Note: the PDK is modified. The flow below ran on IHP SG13G2 with a modified .lib file, in which the cells' delays, pin capacitances and power were randomly rescaled. The results are therefore not those of the original IHP SG13G2. The other PDK files (.lef, .gds, wire RC) are unchanged.

**config.mk**
```make
export PLATFORM = ihp-sg13g2
export DESIGN_NAME = bullet_pool
export DESIGN_NICKNAME = d
export VERILOG_FILES = /design/src/rtl/bullet_pool.sv
export SDC_FILE = /design/constraint.sdc
export NUM_CORES = 1
export LEC_CHECK = 0
export ABC_AREA = 1
export BUFFER_PORTS_ARGS = -buffer_cell sg13g2_buf_4
export CAP_MARGIN = 40
export CORE_ASPECT_RATIO = 0.5
export CORE_MARGIN = 20
export CORE_UTILIZATION = 61
export CTS_BUF_LIST = sg13g2_buf_8 sg13g2_buf_16
export DETAILED_ROUTE_END_ITERATION = 10
export LIB_FILES = /design/modified/sg13g2_stdcell_typ_1p20V_25C.lib
export PLACE_DENSITY = 0.83
export SLEW_MARGIN = 20
export SYNTH_ARGS = -nofsm -noshare
export SYNTH_HDL_FRONTEND = slang
export SYNTH_SLANG_ARGS = --single-unit
```
**constraint.sdc**
```tcl
create_clock -name clk -period 1.97 [get_ports clk]
set_input_delay 0.0985 -clock clk [delete_from_list [all_inputs] [get_ports clk]]
set_output_delay 0.0985 -clock clk [all_outputs]
set_load 0.03 [all_outputs]
```
**src/rtl/bullet_pool.sv**
```systemverilog
// bullet_pool: pool of NUM_BULLETS player bullets with fire cooldown,
// lowest-free-slot spawn, per-slot hit clear and registered rendering.
// Ports:
//   in : clk, rst (async, active-low), fire, frame, screen_line, speed[7:0],
//        screen_x/y, spaceship_x/y (signed 16), hit[NUM_BULLETS-1:0]
//   out: active, bullet_x/bullet_y (16 bits per slot, slot i at [16i+15:16i]),
//        fire_ack, fire_drop, drawing, pixel[3:0]
module bullet_pool #(
    parameter int NUM_BULLETS = 4,
    parameter int BULLET_W = 2,
    parameter int BULLET_H = 6,
    parameter int COOLDOWN_FRAMES = 8,
    parameter int SPAWN_DX = 7,
    parameter logic [3:0] COLOR = 4'hF
) (
    input  logic                     clk,
    input  logic                     rst,
    input  logic                     fire,
    input  logic                     frame,
    input  logic                     screen_line,
    input  logic [7:0]               speed,
    input  logic [15:0]              screen_x,
    input  logic [15:0]              screen_y,
    input  logic [15:0]              spaceship_x,
    input  logic [15:0]              spaceship_y,
    input  logic [NUM_BULLETS-1:0]   hit,
    output logic [NUM_BULLETS-1:0]   active,
    output logic [16*NUM_BULLETS-1:0] bullet_x,
    output logic [16*NUM_BULLETS-1:0] bullet_y,
    output logic                     fire_ack,
    output logic                     fire_drop,
    output logic                     drawing,
    output logic [3:0]               pixel
);

    localparam int CW = (COOLDOWN_FRAMES > 0) ?
                        $clog2(COOLDOWN_FRAMES + 1) : 1;

    logic [15:0] bx [NUM_BULLETS];
    logic [15:0] by [NUM_BULLETS];
    logic [CW-1:0] cooldown;
    logic pending;
    logic frame_d;

    logic tick;
    logic req;
    logic spawn;
    logic [NUM_BULLETS-1:0] free;
    logic [NUM_BULLETS-1:0] grant;
    logic [NUM_BULLETS-1:0] retire;
    logic [NUM_BULLETS-1:0] over;
    logic [15:0] ny [NUM_BULLETS];
    logic [16:0] nyh [NUM_BULLETS];
    logic signed [16:0] sx;
    logic signed [16:0] sy;
    logic signed [16:0] bxs [NUM_BULLETS];
    logic signed [16:0] bys [NUM_BULLETS];
    logic [15:0] spawn_x;
    logic [15:0] spawn_y;
    logic draw_hit;

    always_comb begin
        tick    = frame & ~frame_d;
        req     = pending | fire;
        free    = ~active & ~hit;
        // isolate lowest set bit of free
        grant   = free & (~free + NUM_BULLETS'(1));
        spawn   = req & (cooldown == '0) & (|free);
        spawn_x = spaceship_x + 16'(SPAWN_DX);
        spawn_y = spaceship_y - 16'(BULLET_H);
        sx      = {screen_x[15], screen_x};
        sy      = {screen_y[15], screen_y};
        for (int i = 0; i < NUM_BULLETS; i++) begin
            ny[i]     = by[i] - {8'b0, speed};
            // 17-bit so the retire test cannot wrap
            nyh[i]    = {ny[i][15], ny[i]} + 17'(BULLET_H);
            retire[i] = nyh[i][16] | (nyh[i] == '0);
            bxs[i]    = {bx[i][15], bx[i]};
            bys[i]    = {by[i][15], by[i]};
            over[i]   = active[i] &
                        (sx >= bxs[i]) & (sx < bxs[i] + 17'(BULLET_W)) &
                        (sy >= bys[i]) & (sy < bys[i] + 17'(BULLET_H));
        end
        draw_hit = screen_line & (|over);
    end

    always_ff @(posedge clk or negedge rst) begin
        if (!rst) begin
            active    <= '0;
            cooldown  <= '0;
            pending   <= 1'b0;
            frame_d   <= 1'b0;
            fire_ack  <= 1'b0;
            fire_drop <= 1'b0;
            drawing   <= 1'b0;
            pixel     <= 4'h0;
            for (int i = 0; i < NUM_BULLETS; i++) begin
                bx[i] <= '0;
                by[i] <= '0;
            end
        end else begin
            frame_d   <= frame;
            fire_ack  <= 1'b0;
            fire_drop <= 1'b0;
            drawing   <= draw_hit;
            pixel     <= draw_hit ? COLOR : 4'h0;
            if (tick) begin
                pending <= 1'b0;
                for (int i = 0; i < NUM_BULLETS; i++) begin
                    if (hit[i]) begin
                        active[i] <= 1'b0;
                    end else if (active[i]) begin
                        if (retire[i]) active[i] <= 1'b0;
                        else           by[i] <= ny[i];
                    end else if (spawn & grant[i]) begin
                        active[i] <= 1'b1;
                        bx[i]     <= spawn_x;
                        by[i]     <= spawn_y;
                    end
                end
                if (spawn)
                    cooldown <= CW'(COOLDOWN_FRAMES);
                else if (cooldown != '0)
                    cooldown <= cooldown - CW'(1);
                fire_ack  <= spawn;
                fire_drop <= req & ~spawn;
            end else begin
                if (fire) pending <= 1'b1;
                active <= active & ~hit;
            end
        end
    end

    for (genvar g = 0; g < NUM_BULLETS; g++) begin : g_pack
        assign bullet_x[16*g +: 16] = bx[g];
        assign bullet_y[16*g +: 16] = by[g];
    end

endmodule

```
**ihp-sg13g2_excerpts/config.mk**
```make
# Excerpt of ihp-sg13g2/config.mk
# The design's config.mk overrides what is set with ?=.
export DONT_USE_CELLS += \
sg13g2_lgcp_1 \
sg13g2_sighold \
sg13g2_slgcp_1 \
sg13g2_dfrbp_2
export CORE_MARGIN ?= 17.5
export PLACE_DENSITY ?= 0.65
export MIN_ROUTING_LAYER    ?= Metal2
export MAX_ROUTING_LAYER    ?= Metal5
```
**ihp-sg13g2_excerpts/tech.lef**
```lef
# Excerpt of ihp-sg13g2/lef/sg13g2_tech.lef
LAYER Metal1
  TYPE ROUTING ;
  DIRECTION HORIZONTAL ;
  PITCH 0.42 ;
  WIDTH 0.16 ;
END Metal1
LAYER Metal2
  TYPE ROUTING ;
  DIRECTION VERTICAL ;
  PITCH 0.48 ;
  WIDTH 0.20 ;
END Metal2
LAYER Metal3
  TYPE ROUTING ;
  DIRECTION HORIZONTAL ;
  PITCH 0.42 ;
  WIDTH 0.20 ;
END Metal3
LAYER Metal4
  TYPE ROUTING ;
  DIRECTION VERTICAL ;
  PITCH 0.48 ;
  WIDTH 0.20 ;
END Metal4
LAYER Metal5
  TYPE ROUTING ;
  DIRECTION HORIZONTAL ;
  PITCH 0.42 ;
  WIDTH 0.20 ;
END Metal5
# Excerpt of ihp-sg13g2/lef/sg13g2_stdcell.lef
SITE CoreSite
  CLASS CORE ;
  SIZE 0.48 BY 3.78 ;
END CoreSite
```
**ihp-sg13g2_excerpts/setRC.tcl**
```tcl
# Excerpt of ihp-sg13g2/setRC.tcl
# Resistance in kohm and capacitance in pF, per um of wire. Final timing uses extracted values instead.
set_layer_rc -layer Metal2 -resistance 2.53519E-03 -capacitance 1.69121E-04
set_layer_rc -layer Metal3 -resistance 1.54329E-03 -capacitance 1.82832E-04
set_layer_rc -layer Metal4 -resistance 6.31424E-04 -capacitance 1.66454E-04
set_layer_rc -layer Metal5 -resistance 6.84051E-04 -capacitance 8.57431E-05
set_wire_rc -signal -resistance 2.07259E-03 -capacitance 1.73072E-04
set_wire_rc -clock -resistance 2.48603E-03 -capacitance 1.44812E-04
```
**ihp-sg13g2_excerpts/modified/cells.lib**
```liberty
/* modified .lib (not the original values) */
/* Excerpt of the modified library that the flow read. It holds, for a selection of cell families,
   the type with the most total area after synthesis (run 1). It also covers part of the worst setup
   path after synthesis (run 1). Delay tables are given for some arcs of that path, cut to the rows
   and columns near its slews and loads. The other tables are samples, cut to their first index
   points. Other cells, attributes and tables are omitted. */
/* /design/modified/sg13g2_stdcell_typ_1p20V_25C.lib (modified) */
library (sg13g2_stdcell_typ_1p20V_25C) {
  delay_model : table_lookup;
  capacitive_load_unit (1,pf);
  leakage_power_unit : "1pW";
  time_unit : "1ns";
  voltage_unit : "1V";
  nom_voltage : 1.2;
  power_lut_template (POWER_7x7ds1) {
    variable_1 : input_transition_time;
    variable_2 : total_output_net_capacitance;
  }
  lu_table_template (TIMING_DELAY_7x7ds1) {
    variable_1 : input_net_transition;
    variable_2 : total_output_net_capacitance;
  }
  power_lut_template (passive_POWER_7x1ds1) {
    variable_1 : input_transition_time;
  }
  cell (sg13g2_a21oi_1) {
    area : 9.072;
    cell_leakage_power : 129.359;
    pin (Y) {
      direction : "output";
      function : "!((A1*A2)+B1)";
      timing () {
        related_pin : "A1";
        timing_sense : negative_unate;
        timing_type : combinational;
        cell_rise (TIMING_DELAY_7x7ds1) {
          index_1 ("0.0186, 0.0966, 0.174");
          index_2 ("0.001, 0.0234, 0.039");
          values ( \
            "0.0417501, 0.159046, 0.239175", \
            "0.0646565, 0.187934, 0.268441", \
            "0.0771956, 0.212222, 0.293753" \
          );
        }
      }
    }
    pin (A1) {
      direction : "input";
      capacitance : 0.00277281;
    }
    pin (A2) {
      direction : "input";
      capacitance : 0.00280553;
    }
    pin (B1) {
      direction : "input";
      capacitance : 0.00264803;
    }
  }
  cell (sg13g2_and2_1) {
    area : 9.072;
    cell_leakage_power : 130.73;
    pin (X) {
      direction : "output";
      function : "(A*B)";
      timing () {
        related_pin : "A";
        timing_sense : positive_unate;
        timing_type : combinational;
        cell_rise (TIMING_DELAY_7x7ds1) {
          index_1 ("0.0186, 0.0966");
          index_2 ("0.001, 0.0234");
          values ( \
            "0.0596677, 0.121574", \
            "0.0886385, 0.151421" \
          );
        }
      }
    }
    pin (A) {
      direction : "input";
      capacitance : 0.00193235;
    }
    pin (B) {
      direction : "input";
      capacitance : 0.00192745;
    }
  }
  cell (sg13g2_buf_1) {
    area : 7.2576;
    cell_leakage_power : 95.9758;
    pin (X) {
      direction : "output";
      function : "A";
    }
    pin (A) {
      direction : "input";
      capacitance : 0.00221812;
    }
  }
  cell (sg13g2_buf_2) {
    area : 9.072;
    pin (X) {
      direction : "output";
      function : "A";
      timing () {
        related_pin : "A";
        timing_sense : positive_unate;
        timing_type : combinational;
        cell_fall (TIMING_DELAY_7x7ds1) {
          index_1 ("0.0186, 0.0966");
          index_2 ("0.001, 0.0468");
          values ( \
            "0.0689839, 0.138502", \
            "0.109981, 0.180968" \
          );
        }
      }
    }
    pin (A) {
      direction : "input";
      capacitance : 0.00256687;
    }
  }
  cell (sg13g2_dfrbpq_1) {
    area : 48.9888;
    cell_leakage_power : 423.728;
    pin (Q) {
      direction : "output";
      function : "IQ";
      timing () {
        related_pin : "CLK";
        timing_sense : non_unate;
        timing_type : rising_edge;
        cell_rise (TIMING_DELAY_7x7ds1) {
          index_1 ("0.0186, 0.0966");
          index_2 ("0.0234, 0.039");
          values ( \
            "0.203832, 0.243682", \
            "0.238926, 0.278883" \
          );
        }
      }
    }
    pin (CLK) {
      direction : "input";
      capacitance : 0.0026312;
      internal_power () {
        rise_power (passive_POWER_7x1ds1) {
          index_1 ("0.0186, 0.0966, 0.174");
          values ( \
            "0.0117096, 0.0113001, 0.0113281" \
          );
        }
      }
    }
    pin (D) {
      direction : "input";
      capacitance : 0.00134864;
    }
    pin (RESET_B) {
      direction : "input";
      capacitance : 0.00483233;
    }
    ff (IQ,IQN) {
      clear : "RESET_B'";
      clocked_on : "CLK";
      next_state : "D";
    }
  }
  cell (sg13g2_inv_1) {
    area : 5.4432;
    cell_leakage_power : 92.6147;
    pin (Y) {
      direction : "output";
      function : "!(A)";
      timing () {
        related_pin : "A";
        timing_sense : negative_unate;
        timing_type : combinational;
        cell_fall (TIMING_DELAY_7x7ds1) {
          index_1 ("0.0186, 0.0966, 0.174");
          index_2 ("0.001, 0.0234");
          values ( \
            "0.0194861, 0.0707052", \
            "0.0388905, 0.115493", \
            "0.0493987, 0.148857" \
          );
        }
      }
    }
    pin (A) {
      direction : "input";
      capacitance : 0.00243733;
    }
  }
  cell (sg13g2_mux2_1) {
    area : 18.144;
    cell_leakage_power : 241.412;
    pin (X) {
      direction : "output";
      function : "(!S*A0)+(S*A1)";
      timing () {
        related_pin : "A0";
        timing_sense : positive_unate;
        timing_type : combinational;
        cell_rise (TIMING_DELAY_7x7ds1) {
          index_1 ("0.0186, 0.0966");
          index_2 ("0.001, 0.0234");
          values ( \
            "0.0769849, 0.1458", \
            "0.111591, 0.18073" \
          );
        }
      }
    }
    pin (A0) {
      direction : "input";
      capacitance : 0.00275274;
    }
    pin (A1) {
      direction : "input";
      capacitance : 0.00285576;
    }
    pin (S) {
      direction : "input";
      capacitance : 0.00499981;
    }
  }
  cell (sg13g2_nand2_1) {
    area : 7.2576;
    cell_leakage_power : 100.745;
    pin (Y) {
      direction : "output";
      function : "!(A*B)";
      internal_power () {
        related_pin : "B";
        rise_power (POWER_7x7ds1) {
          index_1 ("0.0186, 0.0966");
          index_2 ("0.001, 0.0234, 0.039");
          values ( \
            "0.00218669, 0.00235208, 0.00232441", \
            "0.00201568, 0.00219948, 0.00220531" \
          );
        }
      }
    }
    pin (A) {
      direction : "input";
      capacitance : 0.0024819;
    }
    pin (B) {
      direction : "input";
      capacitance : 0.00256118;
    }
  }
  cell (sg13g2_nand2_2) {
    area : 10.8864;
    pin (Y) {
      direction : "output";
      function : "!(A*B)";
      timing () {
        related_pin : "B";
        timing_sense : negative_unate;
        timing_type : combinational;
        cell_fall (TIMING_DELAY_7x7ds1) {
          index_1 ("0.0186, 0.0966, 0.174");
          index_2 ("0.001, 0.0468, 0.078");
          values ( \
            "0.0241487, 0.0958932, 0.143767", \
            "0.041296, 0.12251, 0.1709", \
            "0.0509229, 0.145226, 0.195808" \
          );
        }
      }
    }
    pin (A) {
      direction : "input";
      capacitance : 0.00480879;
    }
    pin (B) {
      direction : "input";
      capacitance : 0.00491329;
    }
  }
  cell (sg13g2_nor2_1) {
    area : 7.2576;
    cell_leakage_power : 127.702;
    pin (Y) {
      direction : "output";
      function : "!(A+B)";
    }
    pin (A) {
      direction : "input";
      capacitance : 0.00288865;
    }
    pin (B) {
      direction : "input";
      capacitance : 0.00277311;
    }
  }
  cell (sg13g2_nor2_2) {
    area : 10.8864;
    pin (Y) {
      direction : "output";
      function : "!(A+B)";
      timing () {
        related_pin : "B";
        timing_sense : negative_unate;
        timing_type : combinational;
        cell_rise (TIMING_DELAY_7x7ds1) {
          index_1 ("0.0186, 0.0966");
          index_2 ("0.001, 0.0234");
          values ( \
            "0.027023, 0.086406", \
            "0.0448789, 0.115921" \
          );
        }
      }
    }
    pin (A) {
      direction : "input";
      capacitance : 0.00551315;
    }
    pin (B) {
      direction : "input";
      capacitance : 0.0053241;
    }
  }
  cell (sg13g2_o21ai_1) {
    area : 9.072;
    cell_leakage_power : 143.103;
    pin (Y) {
      direction : "output";
      function : "!((A1+A2)*B1)";
      timing () {
        related_pin : "A2";
        timing_sense : negative_unate;
        timing_type : combinational;
        cell_rise (TIMING_DELAY_7x7ds1) {
          index_1 ("0.0186, 0.0966");
          index_2 ("0.001, 0.0234, 0.039");
          values ( \
            "0.0625777, 0.231509, 0.346398", \
            "0.0940502, 0.269631, 0.384896" \
          );
        }
      }
      internal_power () {
        related_pin : "B1";
        rise_power (POWER_7x7ds1) {
          index_1 ("0.0186, 0.0966");
          index_2 ("0.001, 0.0234");
          values ( \
            "0.0034005, 0.00443169", \
            "0.00309255, 0.00395777" \
          );
        }
      }
    }
    pin (A1) {
      direction : "input";
      capacitance : 0.00236009;
    }
    pin (A2) {
      direction : "input";
      capacitance : 0.00233842;
    }
    pin (B1) {
      direction : "input";
      capacitance : 0.00224674;
    }
  }
  cell (sg13g2_or2_1) {
    area : 9.072;
    cell_leakage_power : 110.299;
    pin (X) {
      direction : "output";
      function : "(A+B)";
      timing () {
        related_pin : "A";
        timing_sense : positive_unate;
        timing_type : combinational;
        cell_rise (TIMING_DELAY_7x7ds1) {
          index_1 ("0.0186, 0.0966, 0.174");
          index_2 ("0.001, 0.0234, 0.039");
          values ( \
            "0.057494, 0.124788, 0.169089", \
            "0.095401, 0.163229, 0.207584", \
            "0.119847, 0.188561, 0.232875" \
          );
        }
      }
    }
    pin (A) {
      direction : "input";
      capacitance : 0.0017775;
    }
    pin (B) {
      direction : "input";
      capacitance : 0.00165393;
    }
  }
  cell (sg13g2_xnor2_1) {
    area : 14.5152;
    cell_leakage_power : 251.249;
    pin (Y) {
      direction : "output";
      function : "!(A^B)";
      timing () {
        related_pin : "A";
        timing_sense : non_unate;
        timing_type : combinational;
        cell_rise (TIMING_DELAY_7x7ds1) {
          index_1 ("0.0186, 0.0966, 0.174");
          index_2 ("0.001, 0.0234");
          values ( \
            "0.0402531, 0.137947", \
            "0.060634, 0.161751", \
            "0.0732949, 0.182312" \
          );
        }
      }
    }
    pin (A) {
      direction : "input";
      capacitance : 0.00387904;
    }
    pin (B) {
      direction : "input";
      capacitance : 0.00351093;
    }
  }
}
```
The following results are with the modified .lib, not the original.
## After elaboration in Yosys (flattened, before gate mapping)

Index checks and enable logic that the tools add are counted.

| word-level totals | value |
|---|---|
| bits in registers | 145 |
| bits of input ports | 81 |
| output and inout port bits | 139 |
| word-level logic and storage cells | 161 |

| cells by class | value |
|---|---|
| add/sub/neg operators | 20 |
| magnitude comparators | 16 |
| eq/ne operators | 4 |
| multiplexer cells | 36 |
| bitwise gates (word level) | 46 |
| reductions and logical operators | 23 |

Operators with widths:

| kind | count |
|---|---|
| two-way mux 16 bit | 12 |
| adder 16 x 4 -> 17 bit (second input constant) | 8 |
| < comparator 16 x 17 -> 1 bit | 8 |
| greater-or-equal comparator 16 bit | 8 |
| adder 16 x 3 -> 17 bit (second input constant) | 4 |
| zero test 17 bit | 4 |
| subtractor 16 x 8 -> 16 bit | 4 |
| AND reduction 4 bit | 8 |
| AND 1 bit | 25 |
| two-way mux 1 bit | 20 |
| adder 16 x 3 -> 16 bit (second input constant) | 1 |
| two-way mux 4 bit | 4 |
| subtractor 16 x 3 -> 16 bit (second input constant) | 1 |
| AND 4 bit | 3 |
| NOT 4 bit | 3 |
| nonzero test 2 bit | 6 |
| NOT 1 bit | 10 |
| inequality test 2 bit (second input constant) | 4 |
| OR reduction 4 bit | 2 |
| bitwise OR 1 bit | 5 |
| adder 4 x 1 -> 4 bit (second input constant) | 1 |
| zero test 4 bit | 1 |
| nonzero test 4 bit | 1 |
| subtractor 4 x 1 -> 4 bit (second input constant) | 1 |
| AND reduction 2 bit | 1 |

## Longest topological paths before layout

Gate-level depths: netlist (run 1).

| depth | value |
|---|---|
| depth in word-level cells | 10 |
| depth in mapped cells | 29 |
| gate-level depth less buffers | 27 |

## Worst setup path after synthesis (run 1)

No wires, ideal clock.

| timing | value |
|---|---|
| kind | flip-flop to flip-flop |
| start | register bx, in the netlist bullet_x[18] |
| end | register pixel[2] |
| setup time | 0.105 ns |
| arrival | 1.569 ns |
| data required time | 1.865 ns |
| setup slack | 0.296 ns |
| stages on the path, launching flop included | 26 |
| path buffers | 5 |
| period minus slack after synthesis | 1.674 ns |
| cell sequence | dfrbpq_1 buf_8 nand2_2 nor2_1 nand3_1 buf_4 nor2_2 nand4_1 buf_2 nand3b_1 buf_4 nand3b_1 buf_2 xnor2_1 o21ai_1 inv_1 nand2_1 nand2_1 nand2_1 inv_1 nand2_1 nand2_1 inv_1 nand3_1 nand2_1 inv_1 |

| on the way | value |
|---|---|
| longest elaborated chain between the ends | 8 |
| elaborated cells on any way between the ends | 10 |
| classes of those cells | 1 x add/sub; 2 x order compare; 1 x mux; 5 x bitwise; 1 x reduce/logical |

Ends and longest elaborated chain:

| what | line | source |
|---|---|---|
| from (decl) | 39 | `logic [15:0] bx [NUM_BULLETS];` |
| from (signal, indexed assignment) | 117 | `bx[i] <= spawn_x;` |
| adder 16 x 3 -> 17 bit / greater-or-equal comparator 16 bit (equally long branches) | 81 | `(sx >= bxs[i]) & (sx < bxs[i] + 17'(BULLET_W)) &` |
| < comparator 16 x 17 -> 1 bit / AND 1 bit (equally long branches) | 81, 80 |  |
| AND 1 bit (*) (2 in series) | 81 |  |
| AND 1 bit (*) | 82 | `(sy >= bys[i]) & (sy < bys[i] + 17'(BULLET_H));` |
| OR reduction 4 bit (*) | 84 | `draw_hit = screen_line & (\|over);` |
| AND 1 bit (*) | 84 |  |
| named net draw_hit | 60 | `logic draw_hit;` |
| two-way mux 4 bit (*) | 106 | `pixel <= draw_hit ? COLOR : 4'h0;` |
| to (signal assigned) | 106 |  |
| to (decl) | 33 | `output logic [3:0] pixel` |

Mark *: on every way through the listed nets, which the timed path passes. The rest lies on a longest branch.
A chain may end at the register's enable or synchronous reset.

## Final worst setup path (run 1)

| timing | value |
|---|---|
| start | register by, in the netlist bullet_y[17] |
| end | register by, in the netlist bullet_y[18] |

| on the way | value |
|---|---|
| longest elaborated chain between the ends | 6 |
| elaborated cells on any way between the ends | 8 |
| classes of those cells | 2 x add/sub; 1 x eq/ne; 2 x mux; 1 x bitwise; 2 x reduce/logical |

Ends and longest elaborated chain:

| what | line | source |
|---|---|---|
| from (decl) | 40 | `logic [15:0] by [NUM_BULLETS];` |
| from (signal, indexed assignment) | 114 | `else by[i] <= ny[i];` |
| from (signal, indexed assignment) | 118 | `by[i] <= spawn_y;` |
| subtractor 16 x 8 -> 16 bit (*) | 74 | `ny[i] = by[i] - {8'b0, speed};` |
| adder 16 x 4 -> 17 bit | 76 | `nyh[i] = {ny[i][15], ny[i]} + 17'(BULLET_H);` |
| zero test 17 bit | 77 | `retire[i] = nyh[i][16] \| (nyh[i] == '0);` |
| bitwise OR 1 bit | 77 |  |
| inequality test 2 bit (no line) | n/a |  |
| AND reduction 4 bit (no line) | n/a |  |

Mark *: on every way between the ends. The rest lies on a longest branch, timed or not. The select of a mux whose other input is x is not followed.

## Use of the excerpt's cells after synthesis (run 1)

Cells by type:

| library cell | count | total area (um^2) |
|---|---|---|
| dfrbpq_1 | 141 | 6,907.4 |
| nand2_1 | 762 | 5,530.3 |
| o21ai_1 | 237 | 2,150.1 |
| xnor2_1 | 127 | 1,843.4 |
| inv_1 | 311 | 1,692.8 |
| nor2_1 | 162 | 1,175.7 |
| buf_1 | 113 | 820.1 |
| nand2_2 | 51 | 555.2 |
| a21oi_1 | 61 | 553.4 |
| buf_2 | 38 | 344.7 |
| nor2_2 | 22 | 239.5 |
| mux2_1 | 4 | 72.6 |
| and2_1 | 5 | 45.4 |
| or2_1 | 1 | 9.1 |
| other types (19) | 539 | 5,904.0 |
| all cells | 2,574 | 27,843.7 |

## Slew, load and delay along the worst setup path after synthesis (run 1)

No wires, ideal clock.

| launch | value |
|---|---|
| kind | flip-flop to flip-flop |
| launch clock arrival | 0.0000 ns |

Arcs:

| library cell | pins | edge in and out | input transition (ns) | load (pF) | cell delay (ns) | output arrival (ns) |
|---|---|---|---|---|---|---|
| dfrbpq_1 | CLK to Q | rise to rise | 0.0000 | 0.0385 | 0.2341 | 0.2341 |
| buf_8 | A to X | rise to rise | 0.1506 | 0.0187 | 0.1333 | 0.3674 |
| nand2_2 | B to Y | rise to fall | 0.0330 | 0.0062 | 0.0357 | 0.4031 |
| nor2_1 | B to Y | fall to rise | 0.0404 | 0.0025 | 0.0444 | 0.4475 |
| nand3_1 | A to Y | rise to fall | 0.0382 | 0.0035 | 0.0473 | 0.4948 |
| buf_4 | A to X | fall to fall | 0.0496 | 0.0136 | 0.0973 | 0.5921 |
| nor2_2 | B to Y | fall to rise | 0.0301 | 0.0110 | 0.0571 | 0.6492 |
| nand4_1 | A to Y | rise to fall | 0.0584 | 0.0025 | 0.0597 | 0.7088 |
| buf_2 | A to X | fall to fall | 0.0530 | 0.0100 | 0.1009 | 0.8098 |
| nand3b_1 | A_N to Y | fall to fall | 0.0338 | 0.0035 | 0.0702 | 0.8800 |
| buf_4 | A to X | fall to fall | 0.0477 | 0.0122 | 0.0952 | 0.9752 |
| nand3b_1 | A_N to Y | fall to fall | 0.0289 | 0.0025 | 0.0646 | 1.0398 |
| [2 not listed] | n/a | n/a | n/a | n/a | n/a | n/a |
| o21ai_1 | A2 to Y | fall to rise | 0.0453 | 0.0025 | 0.0847 | 1.2915 |
| inv_1 | A to Y | rise to fall | 0.0714 | 0.0025 | 0.0371 | 1.3285 |
| nand2_1 | B to Y | fall to rise | 0.0240 | 0.0025 | 0.0235 | 1.3521 |
| nand2_1 | A to Y | rise to fall | 0.0178 | 0.0024 | 0.0259 | 1.3780 |
| nand2_1 | A to Y | fall to rise | 0.0193 | 0.0025 | 0.0196 | 1.3975 |
| inv_1 | A to Y | rise to fall | 0.0170 | 0.0024 | 0.0224 | 1.4199 |
| nand2_1 | A to Y | fall to rise | 0.0140 | 0.0025 | 0.0185 | 1.4384 |
| nand2_1 | A to Y | rise to fall | 0.0171 | 0.0024 | 0.0256 | 1.4640 |
| inv_1 | A to Y | fall to rise | 0.0189 | 0.0025 | 0.0245 | 1.4885 |
| nand3_1 | A to Y | rise to fall | 0.0183 | 0.0024 | 0.0379 | 1.5264 |
| nand2_1 | A to Y | fall to rise | 0.0326 | 0.0025 | 0.0223 | 1.5487 |
| inv_1 | A to Y | rise to fall | 0.0167 | 0.0014 | 0.0198 | 1.5685 |

| end of the path | value |
|---|---|
| arrival | 1.5685 ns |
| data required time | 1.8647 ns |
| setup slack | 0.2962 ns |

The following results are with the modified .lib, not the original.
==> qor.txt, run 1 <==
Data required time of the critical path = 2.19 ns
N_taps = 0
Die area = 0.06537 mm²
Gr usage total = 13.07%
First-pass DRT Iterations = 5
Syn nets = 2655
Synth area leader = dfrbpq_1
FF-to-FF End = bullet_y[18]
Fin. Hold Viols = 0
TritonCTS buffer count = 49
Final non-filler cell total = 2799
Synthesized instance count = 2574
Vias per inst = 5.921
DRT antenna net count = 0
Via count = 16573
H-Tree Depth = 5
FF+latch count, synth = 141
Crit. End Element = flip-flop
Post-DP HPWL = 53220 µm
Syn Std Cell Area = 0.02784 mm²
Core area = 0.04451 mm²
Initial drt markers = 968
CTS tree = done
Syn-to-layout area delta = 16.20%
Critical Path AT = 2.05 ns
Fin area = 0.03235 mm²
Dominant cells by area after synthesis = dfrbpq_1 (25%), nand2_1 (20%), o21ai_1 (7.7%)
Critical path, cell by cell = xnor2_1 > nand2_2 > nand2_2 > nand2_2 > nand2_2 > nand2_2 > nand3_1 > nand2b_1 > xor2_1 > nand2_2 > nor2_1 > nand2_1 > nor2_2 > nand2_1 > nor2_1 > nand3_1 > nand2_1 > nand3_1 > nand2_2 > buf_1 > nand3_1 > nand2_1
CTS Buffer Depth = 3
GR Layer Usage Metal2 = 33.39%
Final global-route overflow total = 0
Max-fanout violation count = 1
ANT cells = 0
Total power per unit cell area = 721.6 mW/mm²
Share of the synthesized area in the top cell type = 24.81%
GPL Wtd Cong = 0.5263
Slew Limit Fails = 0
Setup CP Type = reg2reg
Flop2flop setup slack = 0.14 ns
Startpoint Class = flip-flop
Hold WC Path Type = in2reg
Worst vdd rail ir drop = 0.01328 V
Multi-input gate area = 0.01685 mm²
Placed cell area = 0.02970 mm²
Fillers = 2266
FF+latch area = 0.006907 mm²
Vias in the first global route = 15860
Setup_tns = 0 ns
Leak pwr = 1113 nW
RSZ-0062 raised after global routing = no
Post-synth cell types = 33
DR WL/cell = 23.80 µm
Clk sinks = 141
Mapped Avg Cell Area = 10.82 µm²
Residual DRC count = 0
Initial antenna violation count = 0
Fmax = 547.2 MHz
Sequential element share of the synthesized area = 24.81%
Worst reg2reg path depth = 22
Die X = 342.1 µm
Critical R2R Launch = bullet_y[17]
Outcome = finished, violations left
Worst slew margin = 85.10%
Metal4 capacity usage during global routing = 0.4630%
Yosys warns = 1
Clock-pin slew on the worst setup and hold paths = 0.03 ns
Worst slew pin tran = 0.3735 ns
WHS = 0.03523 ns
CP Max Fanout = 8
Max cap viols = 0
Main synth FF type = dfrbpq_1
Hold path depth = 4
Busiest grt layer = Metal2
Grt Metal3 use = 19.99%
Die Ht = 191.1 µm
Crit-path max cell delay = 0.22 ns
# rows = 39
Crit path time final = 1.828 ns
Most common cell in the synthesized netlist = nand2_1
CTS Root Cell = buf_16
Setup Skew = 0.01732 ns
Synth top cells by count = nand2_1 (762), inv_1 (311), o21ai_1 (237), nand3_1 (191), nor2_1 (162)
IO Count = 220
CP endpoint = bullet_y[18]
Initial Util = 62.56%
First-pass GRT wire length = 102900 µm
Layout Nets = 2869
Worst skew pair latency = 0.34 ns
Slowest CP cell = buf_1
# port buffers = 219
Final period util = 92.77%
Inst Count DP = 2716
Largest net degree at the start of global routing = 17
Worst Setup SP = bullet_y[17]
Share of layout cells above drive strength 1 = 13.36%
Critical path's most frequent cell = nand2_2
Final setup fails = 0
Failing checks = fanout limit
WL final = 66620 µm
## timing repair
item | in CTS | in global routing
setup buffers | 0 | 1
endpoints found under the hold margin | 50 | 1
gates resized for setup | 0 | 8
hold buffers | 19 | 1
endpoints found under the setup margin | 0 | 37
## cell usage in the layout, fill, tap and decap left out, types with 21 or more instances in the layout
| cell | instances |
|---|---|
| nor2_2 | 22 |
| buf_1 | 124 |
| nand3b_1 | 21 |
| buf_16 | 49 |
| buf_4 | 219 |
| nand2b_1 | 129 |
| a21oi_1 | 61 |
| nand2_1 | 762 |
| dfrbpq_1 | 141 |
| o21ai_1 | 237 |
| nor2_1 | 162 |
| nand4_1 | 21 |
| nand3_1 | 191 |
| xnor2_1 | 127 |
| inv_1 | 323 |
| xor2_1 | 35 |
| nand2_2 | 51 |
## logic make-up after synthesis
logic type	after synthesis	share of synthesized area (%)
mux	4	0.2607
buf+inv	535	14.73
flops	141	24.81
xor+xnor	162	8.445
simple gates	1415	41.15
compound gates	317	10.61
## cell type report
type	count	area share [%]
flip-flops and latches	141	21.35
clock inverters	13	0.2187
clock buffers	49	6.870
inverters	326	5.585
multi-input cells	1898	52.07
repair buffers	372	13.91
## sequential cells by signal (all words and copies together), names as in the netlist
register	flops
bullet_y	64
pending	1
pixel	1
frame_d	1
cooldown	4
fire_drop	1
bullet_x	64
fire_ack	1
active	4
## worst max-delay path: cells and delay by family, from the launching register on
| kind | cells | cell delay (ns) |
|---|---|---|
| simple gates | 19 | 1.04 |
| flops | 1 | 0.21 |
| xor+xnor | 2 | 0.25 |
| buf+inv | 1 | 0.22 |
## per-stage QoR
step | util (%) | total power [mW] | worst slack, ns
after floorplan | - | 13.54 | 0.2962
after global placement | 66.73 | 16.02 | 0.1715
after detailed placement | 66.73 | 16.17 | 0.1027
after CTS | 72.58 | 23.24 | 0.07121
after global routing | 72.69 | 24.43 | 0.008972
final | 72.69 | 23.35 | 0.1425
## routing by layer
layer / routed length, µm / vias up
Metal3: 27720 / 619
Metal2: 34530 / 7450
Metal4: 4305 / 10
Metal1: - / 8494
Metal5: 60 / -
## how the worst min path moves through the flow
stage | startpoint | endpoint
global placement | frame | frame_d
finish | spaceship_y[1] | bullet_y[49]
detailed placement | frame | frame_d
CTS | spaceship_y[1] | bullet_y[49]
global route | spaceship_x[4] | bullet_x[20]
floorplan | frame | frame_d
## power by group
group	internal [mW]	switching (mW)	total [mW]
clock	5.65	1.32	6.97
combinational	5.23	4.55	9.78
sequential	5.62	0.986	6.60
No activity file was read; power rests on OpenSTA's default activity.
==> inputs of run 2 (changes only) <==
BUFFER_PORTS_ARGS = -buffer_cell sg13g2_buf_2   (was -buffer_cell sg13g2_buf_4)
HOLD_SLACK_MARGIN = 0.15   (was default)
SKIP_CTS_REPAIR_TIMING = 1   (was default)
The following results are with the modified .lib, not the original.
==> run 2 against run 1 <==
The run still ends with fanout limit unresolved. Fmax is 1.1% higher. Worst setup slack better by 0.019 ns. Die area stayed put. Sequential share of layout area is 0.48 points higher. Sequential power is 0.8% lower. Sequential cell count stayed put. Non-clock buffer count is 30 higher. Combinational power is 6.1% lower. Critical endpoint is now bullet_y[24].
==> qor.txt, run 2 (synthesized netlist as in run 1, its figures left out) <==
Outcome = finished, violations left
Failing checks = fanout limit
Setup WS pre-CTS = 0.06131 ns (-0.04134 ns)
Syn-to-layout area delta = 13.63%
Total power per unit cell area = 716.5 mW/mm² (-0.71%)
Post-DP HPWL = 53270 µm (about the same)
Fmax = 553.1 MHz (+1.1%)
Hold path depth = 7 (+3)
Worst skew pair latency = 0.34 ns (about the same)
Worst vdd rail ir drop = 0.03422 V (+160%)
IO Count = 220 (unchanged)
Clk sinks = 141 (unchanged)
Die X = 342.1 µm (unchanged)
Max cap viols = 0 (unchanged)
Fin. Hold Viols = 0 (unchanged)
Die area = 0.06537 mm² (unchanged)
Routed length on Metal4 = 4268 µm (-0.86%)
Max-fanout violation count = 1 (unchanged)
Clock-pin slew on the worst setup and hold paths = 0.03 ns (about the same)
Final period util = 91.78% (-0.99 points)
# port buffers = 219 (unchanged)
CTS Root Cell = buf_16
Vias per inst = 5.952 (+0.52%)
N_taps = 0 (unchanged)
# rows = 39 (unchanged)
Crit. End Element = flip-flop
GPL Wtd Cong = 0.5385 (+2.3%)
Share of layout cells above drive strength 1 = 12.94% (-0.42 points)
CTS tree = done
Via count = 16837 (+1.6%)
Data required time of the critical path = 2.20 ns (about the same)
Crit path time final = 1.808 ns (-0.01949 ns)
Metal3 Routed Length = 27550 µm (-0.61%)
ANT cells = 0 (unchanged)
Hold WC Path Type = in2reg
DR WL/cell = 23.76 µm (-0.17%)
Die Ht = 191.1 µm (unchanged)
Critical Path AT = 2.03 ns (-0.02 ns)
Flop2flop setup slack = 0.20 ns (+0.06 ns)
TritonCTS buffer count = 49 (unchanged)
Layout Nets = 2899 (+1.0%)
H-Tree Depth = 5 (unchanged)
Initial drt markers = 1229 (+27%)
Final core utilization = 71.08% (-1.6 points)
Initial Util = 62.56% (unchanged)
Residual DRC count = 0 (unchanged)
Final global-route overflow total = 0 (unchanged)
Gr usage total = 12.84% (-0.23 points)
CTS Buffer Depth = 3 (unchanged)
Worst reg2reg path depth = 20 (-9.1%)
Largest net degree at the start of global routing = 17 (unchanged)
Most frequent cells in the layout = nand2_1 (762), inv_1 (324), o21ai_1 (237), buf_2 (221), nand3_1 (191)
Setup CP Type = in2reg
Initial antenna violation count = 0 (unchanged)
Worst setup slack after layout = 0.1620 ns (+0.01949 ns)
Vias in the first global route = 15800 (-0.38%)
DRT antenna net count = 0 (unchanged)
Final setup fails = 0 (unchanged)
Core area = 0.04451 mm² (unchanged)
Worst slew pin tran = 0.3470 ns (-0.02652 ns)
Leak pwr = 1146 nW (+3.0%)
Most common cell after layout, fill and taps aside = nand2_1
Startpoint Class = input pin
First-pass GRT wire length = 101200 µm (-1.7%)
WL Metal2 = 35340 µm (+2.3%)
CP Max Fanout = 8 (unchanged)
RSZ-0062 raised after global routing = no
Setup_tns = 0 ns (unchanged)
Setup Skew = 0.009305 ns (-0.008019 ns)
WL final = 67220 µm (+0.90%)
First-pass DRT Iterations = 5 (unchanged)
Slew Limit Fails = 0 (unchanged)
Worst slew margin = 86.16% (+1.1 points)
## run 2: layout make-up
class | count | area [µm²]
fill | 2326 | 12870
inverter | 326 | 1805
clock buffer | 49 | 2223
clock inverter | 13 | 70.76
multi-input combinational | 1898 | 16840
sequential | 141 | 6907
timing repair buffer | 402 | 3796
## run 2: metal layers
| layer | GRT usage, % | part of all wire [%] | vias to the layer above |
|---|---|---|---|
| Metal1 | - | - | 8550 |
| Metal2 | 32.82 | 53 | 7623 |
| Metal3 | 19.70 | 41 | 654 |
| Metal4 | 0.3704 | 6.3 | 10 |
| Metal5 | 0 | 0.077 | - |
## run 2: worst paths after layout
| check | endpoint | start |
|---|---|---|
| min in group asynchronous | bullet_x[22] | rst |
| max in group asynchronous | bullet_y[14] | rst |
| worst max register to register | bullet_y[40] | bullet_y[33] |
| worst min register to register | bullet_y[41] | bullet_y[41] |
| worst max-delay path | bullet_y[24] | hit[1] |
| worst min-delay path | bullet_y[49] | speed[0] |
## run 2: critical path, cell delays in order
cell	delay, ns
buf_2	0.06
dlygate4sd3_1	0.44
inv_2	0.07
a21oi_1	0.09
inv_1	0.06
a21oi_2	0.04
o21ai_1	0.06
nand2_1	0.07
nor2_2	0.08
inv_2	0.04
nor2_1	0.12
inv_4	0.04
nor2b_1	0.15
inv_1	0.20
nand2_2	0.09
buf_1	0.21
nand3_1	0.08
nand2_1	0.04
## run 2: stage by stage
step	hold WS (ns)	power (mW)	instance area, µm²	instances
global placement	0.2027	15.28	28530	2717
global route	0.1640	23.76	31640	2829
CTS	-0.1501	22.46	30820	2779
detailed placement	0.2066	15.46	28530	2717
floorplan	0.1282	13.54	27840	2574
finish	0.1568	22.67	31640	2829
## run 2: where the power goes
group / internal [mW] / switching (mW)
combinational: 4.62 / 4.55
sequential: 5.62 / 0.938
clock: 5.65 / 1.29
==> inputs of run 3 (changes only) <==
PLACE_DENSITY = 0.89   (was 0.83)
The following results are with the modified .lib, not the original.
==> run 3 against run 2 <==
Cell count decreased by 0.18%. The flow still finishes with violations (fanout limit). Largest cell class unchanged. Die area unchanged. Via count increased by 2.1%. Global-route usage increased by 0.080 points. Critical path depth decreased by 1. Fmax decreased by 6.3%.
==> qor.txt, run 3 (synthesized netlist as in run 1, its figures left out) <==
Die X = 342.1 µm (unchanged)
First-pass DRT Iterations = 5 (unchanged)
Max-fanout violation count = 1 (unchanged)
Final setup fails = 0 (unchanged)
Core area = 0.04451 mm² (unchanged)
Fin. Hold Viols = 0 (unchanged)
Worst slew margin = 88.95% (+2.8 points)
Share of layout cells above drive strength 1 = 13.07% (+0.13 points)
Crit. path cell count = 17 (-1)
Fmax = 518.0 MHz (-6.3%)
CTS Root Cell = buf_16
CTS Buffer Depth = 3 (unchanged)
Critical Path AT = 2.15 ns (+0.12 ns)
CP Max Fanout = 8 (unchanged)
Post-DP HPWL = 52900 µm (-0.68%)
Max cap viols = 0 (unchanged)
Hold WC Path Type = in2reg
Worst vdd rail ir drop = 0.03721 V (+8.7%)
Total power per unit cell area = 721.6 mW/mm² (+0.71%)
Leak pwr = 1166 nW (+1.7%)
H-Tree Depth = 5 (unchanged)
Via count = 17189 (+2.1%)
TritonCTS buffer count = 49 (unchanged)
Critical path's most frequent cell = nand2_1
Hold path depth = 8 (+1)
Initial antenna violation count = 0 (unchanged)
DR WL/cell = 24.25 µm (+2.1%)
Most common cell after layout, fill and taps aside = nand2_1
WHS = 0.1648 ns (+0.007987 ns)
Setup WS pre-CTS = 0.1994 ns (+0.1381 ns)
Vias per inst = 6.087 (+2.3%)
Setup CP Type = in2reg
Final total power = 22.78 mW (+0.47%)
Slowest CP cell = dlygate4sd3_1
Most frequent cells in the layout = nand2_1 (762), inv_1 (324), o21ai_1 (237), buf_2 (224), nand3_1 (191)
Clk sinks = 141 (unchanged)
Gr usage total = 12.92% (+0.080 points)
Worst reg2reg path depth = 21 (+5.0%)
Worst path buffer plus inverter count = 7 (-1)
Failing checks = fanout limit
WL final = 68500 µm (+1.9%)
Data required time of the critical path = 2.19 ns (about the same)
Die Ht = 191.1 µm (unchanged)
GPL Wtd Cong = 0.5021 (-6.8%)
Crit path time final = 1.931 ns (+0.1225 ns)
Setup Skew = 0.01102 ns (+0.001711 ns)
DRT antenna net count = 0 (unchanged)
Initial drt markers = 1311 (+6.7%)
IO Count = 220 (unchanged)
Initial Util = 62.56% (unchanged)
Worst skew pair latency = 0.34 ns (about the same)
Startpoint Class = input pin
Layout Nets = 2894 (-0.17%)
Die area = 0.06537 mm² (unchanged)
Worst setup slack after layout = 0.03942 ns (-0.1225 ns)
Clock-pin slew on the worst setup and hold paths = 0.02 ns (about the same)
Largest net degree at the start of global routing = 17 (unchanged)
N_taps = 0 (unchanged)
# rows = 39 (unchanged)
ANT cells = 0 (unchanged)
Slew Limit Fails = 0 (unchanged)
Final period util = 98.00% (+6.2 points)
# port buffers = 219 (unchanged)
Crit. End Element = flip-flop
Syn-to-layout area delta = 13.35%
Outcome = finished, violations left
Final global-route overflow total = 0 (unchanged)
Vias in the first global route = 15666 (-0.85%)
Worst slew pin tran = 0.2771 ns (-0.06991 ns)
Top delay family on crit path = buffers and inverters
Setup_tns = 0 ns (unchanged)
CTS tree = done
Crit-path max cell delay = 0.40 ns (-0.04 ns)
First-pass GRT wire length = 101600 µm (+0.45%)
Residual DRC count = 0 (unchanged)
Critical path, cell by cell = dlygate4sd3_1 > buf_2 > inv_2 > a21oi_1 > inv_1 > a21oi_2 > o21ai_1 > nand2_1 > nor2_2 > inv_2 > nor2_1 > nand4_1 > buf_2 > nand2_2 > buf_1 > nand2_1 > nand2_1
[run 3: changes by cell type in the layout (fill, tap and decap cells not counted)]
cell           before  now
buf_4               1    2
buf_8               1    0
buf_2             221  224
dlygate4sd3_1      50   46
buf_1             129  125
[run 3: metal layers]
| metal | wire (µm) | GRT usage (%) |
|---|---|---|
| Metal2 | 35240 | 34.01 |
| Metal3 | 27030 | 19.00 |
| Metal4 | 6160 | 0.4299 |
| Metal5 | 67 | 0 |
[run 3: worst register-to-register path, stage by stage (launching register included)]
cell      delay (ns)
dfrbpq_1        0.24
xnor2_1         0.10
nand2_1         0.04
nand2_2         0.04
nand2_2         0.03
nand3b_1        0.07
nand3_1         0.04
nand3_1         0.07
nand3_1         0.04
nand3_1         0.06
nand2_2         0.04
nand4_1         0.16
xnor2_1         0.14
nand2_1         0.08
nor2_1          0.05
nand2_1         0.05
nand2_1         0.03
nand2_2         0.10
nand2_2         0.04
buf_1           0.20
nand2_1         0.08
nand2_1         0.03
[run 3: power by group]
| group | switching (mW) | internal [mW] |
|---|---|---|
| clock | 1.30 | 5.65 |
| combinational | 4.61 | 4.63 |
| sequential | 0.968 | 5.62 |
[run 3: metrics by stage]
stage          std cells  util (%)  area [µm²]
6_report            2824     70.91       31560
5_1_grt             2824     70.91       31560
4_1_cts             2775     69.17       30790
3_5_place_dp        2713     64.02       28490
3_3_place_gp        2713     64.02       28490
2_1_floorplan       2574         -       27840
[run 3: final timing paths]
kind                         startpoint           end  slack (ns)
min reg2reg                bullet_y[41]  bullet_y[41]        0.27
max in group asynchronous           rst  bullet_y[15]        1.10
min                            speed[4]   bullet_y[4]        0.16
max reg2reg                 bullet_y[1]  bullet_y[13]        0.13
min in group asynchronous           rst  bullet_x[54]        0.24
max                              hit[1]  bullet_y[44]        0.04
[run 3: layout make-up]
cell class,count,area (µm²)
timing repair buffer,397,3720
multi-input combinational,1898,16840
clock buffer,49,2223
clock inverter,13,70.76
fill,2243,12950
sequential,141,6907
inverter,326,1805
